--- config.mk ---
export PLATFORM = ihp-sg13g2
export DESIGN_NAME = cordic_quadrant_fold_flat
export DESIGN_NICKNAME = d
export VERILOG_FILES = /design/src/rtl/cordic_quadrant_fold_if.sv /design/src/rtl/cordic_quadrant_fold.sv /design/src/flat_wrapper.sv
export SDC_FILE = /design/constraint.sdc
export NUM_CORES = 1
export LEC_CHECK = 0
export BUFFER_PORTS_ARGS = -buffer_cell sg13g2_buf_4
export CORE_UTILIZATION = 65
export CTS_CLUSTER_SIZE = 5
export DETAILED_ROUTE_END_ITERATION = 8
export PLACE_DENSITY = 0.88
export REMOVE_ABC_BUFFERS = 1
export SETUP_SLACK_MARGIN = 0.2
export SYNTH_ARGS = -nofsm -noshare
export SYNTH_HDL_FRONTEND = slang
export SYNTH_SLANG_ARGS = --single-unit
--- constraint.sdc ---
create_clock -name clk -period 7.3 [get_ports clk]
set_clock_uncertainty 0.2 [all_clocks]
set_input_delay 0.365 -clock clk [delete_from_list [all_inputs] [get_ports clk]]
set_output_delay 0.365 -clock clk [all_outputs]
set_load 0.01 [all_outputs]
--- src/rtl/cordic_quadrant_fold_if.sv ---
// Request/result and core-side handshake bundle for cordic_quadrant_fold.
// The slave modport is the fold stage; the master modport is its environment (requester and core).
interface cordic_quadrant_fold_if;
   logic        start;
   logic [15:0] phase;
   logic        busy;
   logic [15:0] sine;
   logic        done;
   logic        err;
   logic [15:0] core_angle;
   logic        core_start;
   logic [15:0] core_sine;
   logic        core_done;

   modport master (
      output start, phase, core_sine, core_done,
      input  busy, sine, done, err, core_angle, core_start
   );

   modport slave (
      input  start, phase, core_sine, core_done,
      output busy, sine, done, err, core_angle, core_start
   );
endinterface

--- src/rtl/cordic_quadrant_fold.sv ---
// Quadrant fold / unfold stage around a sine CORDIC core: full-circle phase in, Q1.15 sine out.
// Optional core-latency watchdog enabled by defining QFOLD_TIMEOUT_EN.
module cordic_quadrant_fold #(
   parameter logic [15:0] K_PI_HALF = 16'h6488
`ifdef QFOLD_TIMEOUT_EN
   , parameter int unsigned TIMEOUT_CYCLES = 32'd64
`endif
) (
   input logic                     clk,
   input logic                     rst_n,
   cordic_quadrant_fold_if.slave   bus
);

   typedef enum logic [2:0] {
      ST_IDLE   = 3'd0,
      ST_MUL    = 3'd1,
      ST_LAUNCH = 3'd2,
      ST_WAIT   = 3'd3,
      ST_FIX    = 3'd4
   } state_t;

   // Quadrants 1 and 3 run backwards, so their residue is measured from the next axis.
   function automatic logic [14:0] fold_residue(input logic [15:0] ph);
      logic [14:0] r;
      r = {1'b0, ph[13:0]};
      if (ph[14]) begin
         fold_residue = 15'h4000 - r;
      end else begin
         fold_residue = r;
      end
   endfunction

   function automatic logic [15:0] scale_angle(input logic [14:0] res);
      scale_angle = 16'(({15'd0, res} * {14'd0, K_PI_HALF}) >> 14);
   endfunction

   // -(-1.0) is not representable in Q1.15, so it clamps to the largest positive value.
   function automatic logic [15:0] apply_sign(input logic neg, input logic [15:0] v);
      if (!neg) begin
         apply_sign = v;
      end else if (v == 16'h8000) begin
         apply_sign = 16'h7FFF;
      end else begin
         apply_sign = 16'h0000 - v;
      end
   endfunction

   state_t      state_r, state_s;
   logic [14:0] res_r, res_s;
   logic        neg_r, neg_s;
   logic [15:0] angle_r, angle_s;
   logic [15:0] sine_r, sine_s;
   logic        core_start_r, core_start_s;
   logic        done_r, done_s;
   logic        busy_r, busy_s;
   logic        timeout_s;

`ifdef QFOLD_TIMEOUT_EN
   logic [7:0]  cnt_r, cnt_s;
   logic        err_r, err_s;

   // Watchdog counter: cleared while launching, counts every cycle spent in WAIT.
   always_comb begin
      cnt_s = cnt_r;
      if (state_r == ST_LAUNCH) begin
         cnt_s = 8'd0;
      end else if (state_r == ST_WAIT) begin
         cnt_s = cnt_r + 8'd1;
      end else begin
         cnt_s = cnt_r;
      end
   end

   assign timeout_s = (state_r == ST_WAIT) && (cnt_r == 8'(TIMEOUT_CYCLES - 32'd1));

   // Watchdog counter and error flag registers.
   always_ff @(posedge clk or negedge rst_n) begin
      if (!rst_n) begin
         cnt_r <= 8'd0;
         err_r <= 1'b0;
      end else begin
         cnt_r <= cnt_s;
         err_r <= err_s;
      end
   end

   assign bus.err = err_r;
`else
   assign timeout_s = 1'b0;
   assign bus.err   = 1'b0;
`endif

   // FSM state register.
   always_ff @(posedge clk or negedge rst_n) begin
      if (!rst_n) begin
         state_r <= ST_IDLE;
      end else begin
         state_r <= state_s;
      end
   end

   // FSM next-state logic.
   always_comb begin
      state_s = state_r;
      case (state_r)
         ST_IDLE: begin
            if (bus.start) begin
               state_s = ST_MUL;
            end else begin
               state_s = ST_IDLE;
            end
         end
         ST_MUL:    state_s = ST_LAUNCH;
         ST_LAUNCH: state_s = ST_WAIT;
         ST_WAIT: begin
            if (bus.core_done || timeout_s) begin
               state_s = ST_FIX;
            end else begin
               state_s = ST_WAIT;
            end
         end
         ST_FIX:    state_s = ST_IDLE;
         default:   state_s = ST_IDLE;
      endcase
   end

   // FSM output logic: next values of the registered outputs and latched operands.
   always_comb begin
      res_s        = res_r;
      neg_s        = neg_r;
      angle_s      = angle_r;
      sine_s       = sine_r;
      core_start_s = 1'b0;
      done_s       = 1'b0;
      busy_s       = (state_s != ST_IDLE);
`ifdef QFOLD_TIMEOUT_EN
      err_s        = err_r;
`endif
      case (state_r)
         ST_IDLE: begin
            if (bus.start) begin
               res_s = fold_residue(bus.phase);
               neg_s = bus.phase[15];
`ifdef QFOLD_TIMEOUT_EN
               err_s = 1'b0;
`endif
            end else begin
               res_s = res_r;
            end
         end
         ST_MUL: begin
            angle_s      = scale_angle(res_r);
            core_start_s = 1'b1;
         end
         ST_WAIT: begin
            if (bus.core_done) begin
               sine_s = apply_sign(neg_r, bus.core_sine);
               done_s = 1'b1;
            end else if (timeout_s) begin
               sine_s = 16'h0000;
               done_s = 1'b1;
`ifdef QFOLD_TIMEOUT_EN
               err_s  = 1'b1;
`endif
            end else begin
               done_s = 1'b0;
            end
         end
         ST_LAUNCH, ST_FIX: begin
            core_start_s = 1'b0;
         end
         default: begin
            core_start_s = 1'b0;
         end
      endcase
   end

   // Datapath and output registers.
   always_ff @(posedge clk or negedge rst_n) begin
      if (!rst_n) begin
         res_r        <= 15'd0;
         neg_r        <= 1'b0;
         angle_r      <= 16'h0000;
         sine_r       <= 16'h0000;
         core_start_r <= 1'b0;
         done_r       <= 1'b0;
         busy_r       <= 1'b0;
      end else begin
         res_r        <= res_s;
         neg_r        <= neg_s;
         angle_r      <= angle_s;
         sine_r       <= sine_s;
         core_start_r <= core_start_s;
         done_r       <= done_s;
         busy_r       <= busy_s;
      end
   end

   assign bus.busy       = busy_r;
   assign bus.sine       = sine_r;
   assign bus.done       = done_r;
   assign bus.core_angle = angle_r;
   assign bus.core_start = core_start_r;

endmodule

--- src/flat_wrapper.sv ---
// flat-port wrapper written by rule: the top's interface ports become plain ports
module cordic_quadrant_fold_flat 
#(
   parameter logic [15:0] K_PI_HALF = 16'h6488

)
  (clk, rst_n, bus_start, bus_phase, bus_core_sine, bus_core_done, bus_busy, bus_sine, bus_done, bus_err, bus_core_angle, bus_core_start);
  cordic_quadrant_fold_if bus_i ();
  input logic clk;
  input logic rst_n;
  input wire logic [$bits(bus_i.start)-1:0] bus_start;
  input wire logic [$bits(bus_i.phase)-1:0] bus_phase;
  input wire logic [$bits(bus_i.core_sine)-1:0] bus_core_sine;
  input wire logic [$bits(bus_i.core_done)-1:0] bus_core_done;
  output wire logic [$bits(bus_i.busy)-1:0] bus_busy;
  output wire logic [$bits(bus_i.sine)-1:0] bus_sine;
  output wire logic [$bits(bus_i.done)-1:0] bus_done;
  output wire logic [$bits(bus_i.err)-1:0] bus_err;
  output wire logic [$bits(bus_i.core_angle)-1:0] bus_core_angle;
  output wire logic [$bits(bus_i.core_start)-1:0] bus_core_start;
  assign bus_i.start = bus_start;
  assign bus_i.phase = bus_phase;
  assign bus_i.core_sine = bus_core_sine;
  assign bus_i.core_done = bus_core_done;
  assign bus_busy = bus_i.busy;
  assign bus_sine = bus_i.sine;
  assign bus_done = bus_i.done;
  assign bus_err = bus_i.err;
  assign bus_core_angle = bus_i.core_angle;
  assign bus_core_start = bus_i.core_start;
  cordic_quadrant_fold #(.K_PI_HALF(K_PI_HALF)) u_core (.clk(clk), .rst_n(rst_n), .bus(bus_i));
endmodule
Yosys cells after proc, flatten, opt, wreduce, memory -nomap -nowiden
Index checks and enable logic that the tools add are counted.
W data, S select, Z words.
{ "word_totals": {"inputBits": 36, "register_bits": 54, "out_inout_bits": 36, "word_cells": 29} }
{ "op_classes": {"add_sub_neg": 2, "n_mul": 1, "mux": 10, "reduce_logical": 4, "n_eq_ne": 4} }
{ "op_table": {"columns": ["operator", "count"], "rows": [
  ["$mux W16", 3],
  ["$mul A15 B12 Y27 const B", 1],
  ["$eq A16 B16 Y1 const B", 1],
  ["$sub A1 B16 Y16 const A", 1],
  ["$mux W15", 1],
  ["$sub A15 B14 Y15 const A", 1],
  ["$pmux W3 S4", 1],
  ["$eq A3 B2 Y1 const B", 2],
  ["$mux W1", 4],
  ["$reduce_and A2 Y1", 2],
  ["$eq A3 B1 Y1 const B", 1],
  ["$logic_not A3 Y1", 1],
  ["$mux W3", 1],
  ["$reduce_bool A3 Y1", 1]
]} }

Depth between registers and ports, before layout
Gate-level depths: netlist of run 1.
{ "logic_depth": {"ltp_word": 4, "mapped_depth": 17, "depth_no_buf": 13} }

Worst setup path after synthesis of run 1
No wires, ideal clock.
{ "synth_path": {"path_kind": "register to register", "from": "reg u_core.res_r[4]", "to": "reg u_core.angle_r[15] (netlist: u_core.bus.core_angle[15])", "n_path_buf": 1, "t_required_ps": 6962, "path_stages_with_launch": 15, "t_arrival_ps": 2212, "setup_ps": 138, "slack_ps": 4750, "synth_period_minus_slack_ps": 2550, "cell_sequence": "dfrbpq_1 > buf_1 > xor2_1 > a221oi_1 > and3_1 > nor4_1 > nand2_1 > a21oi_1 > mux2_1 > or4_1 > a221oi_1 > o21ai_1 > nand2_2 > nand2b_2 > a221oi_1"} }
{ "synth_via": {"elab_chain_len": 1} }
{ "synth_lines": {"columns": ["item", "line", "source"], "rows": [
  ["start, declared", "cordic_quadrant_fold.sv:49", "logic [14:0] res_r, res_s;"],
  ["start signal, assigned", "cordic_quadrant_fold.sv:189", "res_r <= res_s;"],
  ["$mul A15 B12 Y27", "cordic_quadrant_fold.sv:34", "scale_angle = 16'(({15'd0, res} * {14'd0, K_PI_HALF}) >> 14);"],
  ["end signal, assigned", "cordic_quadrant_fold.sv:191", "angle_r <= angle_s;"],
  ["end, declared", "cordic_quadrant_fold.sv:51", "logic [15:0] angle_r, angle_s;"]
]} }
No other way between the ends.
A chain may end at the register's enable or synchronous reset.

Worst setup path in the final report of run 1
Same ends and word-level chain as after synthesis.

==> results.toml, run 1 <==
[status]
status = "complete, no violations"

[die]
start_util_pct = 67.8
fp.dieH_microns = 157
ios = 72
nWellTaps = 0
die_w_microns = 157
rows = 31
core_sq_um = 14200
dieArea_sq_um = 24600

[yosys]
synth_comb_area_leader = "simple AND/OR/NAND/NOR gates"
synth_area_sq_um = 9650
synthXorXnorAreaFrac_pct = 16.9
yosys_warnings = 1
synth_cell_types = 32
synth.area.top_cells = "dfrbpq_1 (27%), xnor2_1 (12%), o21ai_1 (7.5%)"
ys_ff_latch = 53
synth.avg_cell_area_sq_um = 12.5
yosysSeqAreaShare_pct = 26.9
synth_top_area_share_pct = 26.9
synth_cells = 771
synth-compound-area-share_pct = 20.3
synth-simple-area-share_pct = 27.2
yosysMostFrequentCell = "xnor2_1"
synth_ff_type = "dfrbpq_1"
synthMuxAreaShare_pct = 1.88
synth_top_area_cell = "dfrbpq_1"
ys_top_cells_by_count = "xnor2_1 (82), nand2_1 (80), o21ai_1 (80)"

[drt]
first_pass_iters = 5
avgRoutedWirePerCell_microns = 22.2
routed_wl_microns = 19100
drt_iter0_drc = 438
routed-wl-metal3_microns = 8070
avgViaCountPerCell = 6.45
drc = 0
metal4_length_microns = 945
ant_nets = 0
wl_metal2_microns = 10100
routed.top_layer = "Metal5"
vias = 5564

[grt]
antenna_found_initial = 0
grt_pass1_wl_microns = 31300
grt_pass1_vias = 5315
grt_max_degree = 9
grt.overflow.total = 0
grtUsageTotal_pct = 10.6

[sta]
grt_setup_unrepaired = "false"
finalMaxSlewViolations = 0
slew_headroom_pct = 80.1
setup_violations = 0
whs_ns = 0.0880
max_slew.worst_pin.slew_ns = 0.500
fanout_violations = 0
clock.fmax_mhz = 319
final-hold-violation-count = 0
fin_crit_sh_pct = 42.9
min_period_ns = 3.13
tns_ns = 0

[clocking]
cts_setup_buffers = 0
cts_tree = "built"
cts.path.max_buffers = 2
ctsResizeCount = 0
cts_buffers = 9
cts-root-buf = "buf_4"
hold_buffers = 0
clock-sinks = 53
path_clk_slew_ns = 0.05
htree_levels = 3
insertion_delay_ns = 0.23

[final_layout]
drive_above_1_share_pct = 9.40
n_fill_cell = 655
num-nets-final = 897
seq_area_sq_um = 2600
area_growth_pct = 12.4
multi_input_area_sq_um = 6390
diodes = 0

[placed_design]
io_buffers = 70
dp_hpwl_microns = 15700
place_congestion = 0.519

[setup_path]
cp_num_buf_inv = 1
cp_max_fo = 8
crit_family = "simple AND/OR/NAND/NOR gates"
cp_data_required_time_ns = 7.20
cpMostUsedCell = "a221oi_1"
path_cells = "buf_1 > xor2_1 > a221oi_1 > and3_1 > nor4_1 > nand2_1 > a21oi_1 > mux2_1 > or4_1 > a221oi_1 > o21ai_1 > nand2_2 > nand2b_2 > a221oi_1"
start_kind = "register"
worstSetupPathType = "register to register"
cp_slowest_cell = "nor4_1"
critPathCaptureType = "register"
worstPathArrival_ns = 3.03
cp_slowest_stage_delay_ns = 0.44

[job]
drv_cap = 0

[worst_hold_path]
hold_path_class = "register to register"
==> cell families (layout without fill, tap and decap cells) <==
| group | after synthesis | in the layout |
|---|---|---|
| AO/OA/AOI/OAI | 191 | 191 |
| multiplexers | 10 | 10 |
| flip-flops | 53 | 53 |
| XOR/XNOR | 112 | 112 |
| buffers and inverters | 96 | 187 |
| AND/OR/NAND/NOR | 308 | 308 |
| other | 1 | 1 |
==> path summary, 6_finish.rpt <==
| check | startpoint | endpoint | slack [ns] | depth (start not counted) |
|---|---|---|---|---|
| max | u_core.res_r[4] | u_core.bus.core_angle[15] | 4.17 | 14 |
| min | u_core.bus.core_angle[11] | u_core.bus.core_angle[11] | 0.09 | 2 |
| max reg2reg | u_core.res_r[4] | u_core.bus.core_angle[15] | 4.17 | 14 |
| min reg2reg | u_core.bus.core_angle[11] | u_core.bus.core_angle[11] | 0.09 | 2 |
| max in group asynchronous | rst_n | u_core.bus.done | 6.11 | 4 |
| min in group asynchronous | rst_n | u_core.bus.core_angle[11] | 0.12 | 1 |
==> metal layers <==
| metal | vias up | GRT usage (%) |
|---|---|---|
| Metal1 | 2839 | - |
| Metal4 | 8 | 0.334 |
| Metal2 | 2503 | 27.4 |
| Metal3 | 214 | 15.9 |
| Metal5 | - | 0 |
==> state kept, by name (all words and copies together) (netlist names) <==
register	count
u_core.bus.core_angle	16
u_core.res_r	15
u_core.bus.done	1
u_core.bus.busy	1
u_core.neg_r	1
u_core.state_r	2
u_core.bus.sine	16
u_core.bus.core_start	1
==> metrics by stage <==
step | area (sq um) | worst slack [ns] | cells | util (%)
global placement | 10700 | 4.41 | 850 | 75.2
CTS | 10800 | 4.21 | 862 | 76.2
finish | 10800 | 4.17 | 862 | 76.2
floorplan | 9220 | 4.56 | 717 | -
detailed placement | 10700 | 4.20 | 850 | 75.2
global route | 10800 | 3.99 | 862 | 76.2
==> tightest hold or removal path, stage by stage, from the launching register on <==
cell	delay, ns
dfrbpq_1	0.18
nand2_1	0.04
o21ai_1	0.04
==> cell type report <==
class                      instances  share of cell area, %
multi-input combinational        621                   58.9
sequential                        53                   23.9
timing repair buffer             133                   13.6
inverter                          42                   2.11
clock buffer                       9                   1.20
clock inverter                     3                  0.151
tie                                1                 0.0669
==> layout by cell type, fill, tap and decap left out, types with 4 or more instances in the layout <==
cell | synthesis | routed
nand3b_1 | 5 | 5
nor2b_1 | 31 | 31
o21ai_1 | 80 | 80
a21oi_1 | 47 | 47
or3_1 | 4 | 4
a22oi_1 | 29 | 29
xor2_1 | 30 | 30
nand2_1 | 80 | 80
buf_4 | 1 | 79
inv_1 | 42 | 45
nand4_1 | 6 | 6
and2_1 | 15 | 15
nor2_1 | 66 | 66
nor4_1 | 5 | 5
or2_1 | 17 | 17
dfrbpq_1 | 53 | 53
nand3_1 | 14 | 14
nor3_1 | 28 | 28
mux2_1 | 10 | 10
a21o_1 | 9 | 9
or4_1 | 4 | 4
a221oi_1 | 26 | 26
xnor2_1 | 82 | 82
nand2b_1 | 28 | 28
buf_1 | 48 | 63
Power of run 1 is not shown: default switching activity piles up to over one toggle a cycle in this logic, so the estimate is an artifact.
==> run 2: changes to the inputs <==
Settings changed: ABC_AREA from default to 1, CORE_UTILIZATION 65 to 55, PLACE_DENSITY 0.88 to 0.79.
Clock period 7.3 ns to 2.8 ns, I/O delays scaled along.
==> results.toml, run 2 <==
[die]
dieArea_sq_um = 27300
ios = 72
nWellTaps = 0
start_util_pct = 55.9
core_sq_um = 16700
die_w_microns = 165
fp.dieH_microns = 165
rows = 34

[drt]
ant_nets = 0
first_pass_iters = 4
drc = 0
routed_wl_microns = 18900
vias = 5444
drt_iter0_drc = 305
avgRoutedWirePerCell_microns = 20.2
avgViaCountPerCell = 5.83

[clocking]
cts_tree = "built"
path_clk_slew_ns = 0.05
cts-root-buf = "buf_4"
htree_levels = 3
cts.path.max_buffers = 2
cts_buffers = 9
insertion_delay_ns = 0.24
clock-sinks = 53

[final_layout]
diodes = 0
num-nets-final = 969
area_growth_pct = 22.1
drive_above_1_share_pct = 20.4
layout_commonest_cell = "nand2_1"
fin_area_sq_um = 11400
most-common-layout-cells = "nand2_1 (127), nor2_1 (86), inv_1 (81), buf_4 (81), xnor2_1 (65)"
n_fill_cell = 848

[sta]
slew_headroom_pct = 85.2
min_period_ns = 2.50
tns_ns = 0
fanout_violations = 0
fin_crit_sh_pct = 89.2
grt_setup_unrepaired = "true"
final-hold-violation-count = 0
setup_violations = 0
clock.fmax_mhz = 400
max_slew.worst_pin.slew_ns = 0.371
finalMaxSlewViolations = 0

[yosys]
synth_cell_types = 32
yosysMostFrequentCell = "nand2_1"
ys_ff_latch = 53
yosys_warnings = 1
synth_top_area_cell = "dfrbpq_1"
ys_top_cells_by_count = "nand2_1 (140), nor2_1 (94), inv_1 (81)"
yosysSeqAreaShare_pct = 27.9
synth.avg_cell_area_sq_um = 12.0
synth_cells = 779
synth_top_area_share_pct = 27.9
synth.area.top_cells = "dfrbpq_1 (28%), nand2_1 (11%), xnor2_1 (10%)"
synth_area_sq_um = 9320
synth_ff_type = "dfrbpq_1"

[grt]
grt.overflow.total = 0
grtUsageTotal_pct = 9.09
grt_max_degree = 9
grt_pass1_vias = 5056
grt_pass1_wl_microns = 29300
antenna_found_initial = 0

[placed_design]
place_area_sq_um = 10200
io_buffers = 70
place_congestion = 0.528
dp_hpwl_microns = 13900

[setup_path]
cp_data_required_time_ns = 2.72
start_kind = "register"
cp_slowest_stage_delay_ns = 0.22
cp_num_buf_inv = 2
critPathCaptureType = "register"
crit_family = "simple AND/OR/NAND/NOR gates"
worstPathArrival_ns = 2.42
cpMostUsedCell = "nand2_2"
worstSetupPathType = "register to register"
cp_max_fo = 8
cp_slowest_cell = "xor2_1"

[status]
status = "complete, no violations"

[job]
drv_cap = 0

[worst_hold_path]
hold_path_class = "register to register"
-- run 2: logic make-up after synthesis --
group / synth area share [%]
XOR/XNOR: 14.0
AND/OR/NAND/NOR: 35.5
flip-flops: 27.9
buffers and inverters: 10.6
AO/OA/AOI/OAI: 12.0
other: 0.0779
-- run 2: cell type report --
type                            count  area, sq um  share of cell area [%]
Multi-Input combinational cell    604         5880                    51.7
Sequential cell                    53         2610                    22.9
Timing Repair Buffer              171         2180                    19.2
Inverter                           93          552                    4.85
Clock buffer                        9          131                    1.15
Clock inverter                      3         16.3                   0.144
Tie cell                            1         7.26                  0.0638
-- run 2: what timing repair did --
item,in CTS,in global routing
setup buffers,1,26
hold buffers,38,0
endpoints found under the setup margin,4,28
pin swaps,2,40
gates resized for setup,3,56
hold endpoints to repair,40,0
-- run 2: final timing paths --
path	startpoint	cells past startpoint	endpoint	slack [ns]
setup / recovery	u_core.res_r[4]	25	u_core.bus.core_angle[14]	0.30
hold / removal	u_core.bus.done	1	u_core.bus.busy	0.09
setup reg to reg	u_core.res_r[4]	25	u_core.bus.core_angle[14]	0.30
hold reg to reg	u_core.bus.done	1	u_core.bus.busy	0.09
max in group asynchronous	rst_n	5	u_core.bus.core_angle[3]	1.39
min in group asynchronous	rst_n	2	u_core.res_r[11]	0.29
-- run 2: layer usage --
layer / GRT usage (%) / routed length (microns)
Metal4: 0.592 / 1320
Metal5: 0 / 0
Metal2: 24.5 / 10300
Metal3: 12.7 / 7250
-- run 2: metrics by stage --
stage	hold WS (ns)	worst slack, ns	utilization, %	std cells
global placement	0.0721	0.264	61.1	857
finish	0.0911	0.303	68.3	934
global route	0.113	0.0791	68.3	934
floorplan	0.0370	0.458	-	751
CTS	0.0892	0.215	65.8	908
detailed placement	0.0741	0.127	61.1	857
Power of run 2 is left out for the same reason.
==> run 3: changes to the inputs <==
Settings changed: SETUP_SLACK_MARGIN 0.2 to 0.4.
==> results.toml, run 3 (synthesis gave the netlist of run 2 again) <==
[grt]
grt_pass1_vias = 5217
grt_pass1_wl_microns = 30300
grt.overflow.total = 0
antenna_found_initial = 0
grtUsageTotal_pct = 9.44
grt_max_degree = 9

[die]
fp.dieH_microns = 165
core_sq_um = 16700
dieArea_sq_um = 27300
start_util_pct = 55.9
die_w_microns = 165
ios = 72
nWellTaps = 0
rows = 34

[job]
drv_cap = 0

[placed_design]
io_buffers = 70
dp_hpwl_microns = 13900
place_congestion = 0.528

[final_layout]
n_fill_cell = 807
num-nets-final = 1003
area_growth_pct = 26.0
layout_commonest_cell = "nand2_1"
most-common-layout-cells = "nand2_1 (121), nor2_1 (84), buf_4 (83)"
diodes = 0
drive_above_1_share_pct = 22.4

[setup_path]
start_kind = "register"
critPathCaptureType = "register"
worstPathArrival_ns = 2.45
worstSetupPathType = "register to register"
cp_max_fo = 7
cp_data_required_time_ns = 2.72

[drt]
ant_nets = 0
wl_metal2_microns = 10900
first_pass_iters = 4
routed_wl_microns = 19700
metal4_length_microns = 1120
avgRoutedWirePerCell_microns = 20.3
avgViaCountPerCell = 5.85
drt_iter0_drc = 279
drc = 0
routed-wl-metal3_microns = 7590
routed.top_layer = "Metal4"
vias = 5661

[sta]
final-hold-violation-count = 0
tns_ns = 0
fanout_violations = 0
slew_headroom_pct = 85.1
clock.fmax_mhz = 396
finalMaxSlewViolations = 0
max_slew.worst_pin.slew_ns = 0.374
fin_crit_sh_pct = 90.3
grt_setup_unrepaired = "true"
setup_violations = 0
min_period_ns = 2.53

[status]
status = "complete, no violations"

[clocking]
cts.path.max_buffers = 2
cts_tree = "built"
cts-root-buf = "buf_4"
cts_buffers = 9
clock-sinks = 53
path_clk_slew_ns = 0.05
insertion_delay_ns = 0.24
htree_levels = 3

[worst_hold_path]
hold_path_class = "register to register"
[run 3: what timing repair did]
item,CTS,global route
resized for setup,41,43
hold buffers,40,0
endpoints found under the hold margin,40,0
setup endpoints to repair,10,30
setup buffers,33,26
pin swaps,25,37
cloned,0,0
[run 3: layer usage]
metal   track usage, %  vias to the layer above
Metal1               -                     2880
Metal3            12.9                      205
Metal5               0                        -
Metal2            26.0                     2576
Metal4           0.423                        0
[run 3: cell type report]
type | instances | area (sq um) | area share [%]
tie cells | 1 | 7.26 | 0.0618
clock inverters | 3 | 16.3 | 0.139
multi-input cells | 604 | 5940 | 50.6
repair buffers | 205 | 2480 | 21.1
inverters | 93 | 562 | 4.79
flip-flops and latches | 53 | 2610 | 22.2
clock buffers | 9 | 131 | 1.11
[run 3: critical path: stages (launching register included)]
cell	delay, ns
dfrbpq_2	0.21
buf_8	0.09
buf_2	0.09
nand3_1	0.10
o21ai_1	0.11
nand2_2	0.11
nand2_2	0.06
nand2b_1	0.08
nand2_1	0.06
nand2_2	0.07
and2_1	0.11
nor2_1	0.10
xor2_1	0.15
nand2b_1	0.12
inv_1	0.05
nor2_2	0.10
nand2_2	0.08
nor2_2	0.06
nand2_2	0.06
nand2_2	0.04
nand2_2	0.06
nand2_2	0.05
nand2_2	0.06
nand3_1	0.06
nand3_1	0.09
nand2_1	0.05
[run 3: path summary, 6_finish.rpt]
| check | startpoint | end | slack, ns | depth (start not counted) |
|---|---|---|---|---|
| min in group asynchronous | rst_n | u_core.res_r[11] | 0.29 | 2 |
| worst min register to register | u_core.bus.done | u_core.bus.busy | 0.1 | 1 |
| max in group asynchronous | rst_n | u_core.bus.core_angle[2] | 1.40 | 5 |
| worst min-delay path | u_core.bus.done | u_core.bus.busy | 0.1 | 1 |
| worst max register to register | u_core.res_r[4] | u_core.bus.core_angle[14] | 0.27 | 25 |
| worst max-delay path | u_core.res_r[4] | u_core.bus.core_angle[14] | 0.27 | 25 |
[run 3: through the flow]
| step | hold slack (ns) | cells | cell area, sq um | worst slack (ns) | utilization (%) |
|---|---|---|---|---|---|
| after global placement | 0.0721 | 857 | 10200 | 0.264 | 61.1 |
| after detailed placement | 0.0741 | 857 | 10200 | 0.127 | 61.1 |
| final | 0.0958 | 968 | 11700 | 0.272 | 70.5 |
| after floorplan | 0.0370 | 751 | 8880 | 0.458 | - |
| after CTS | 0.0892 | 942 | 11400 | 0.393 | 68.2 |
| after global routing | 0.108 | 968 | 11700 | 0.0654 | 70.5 |
Power of run 3 is left out for the same reason.
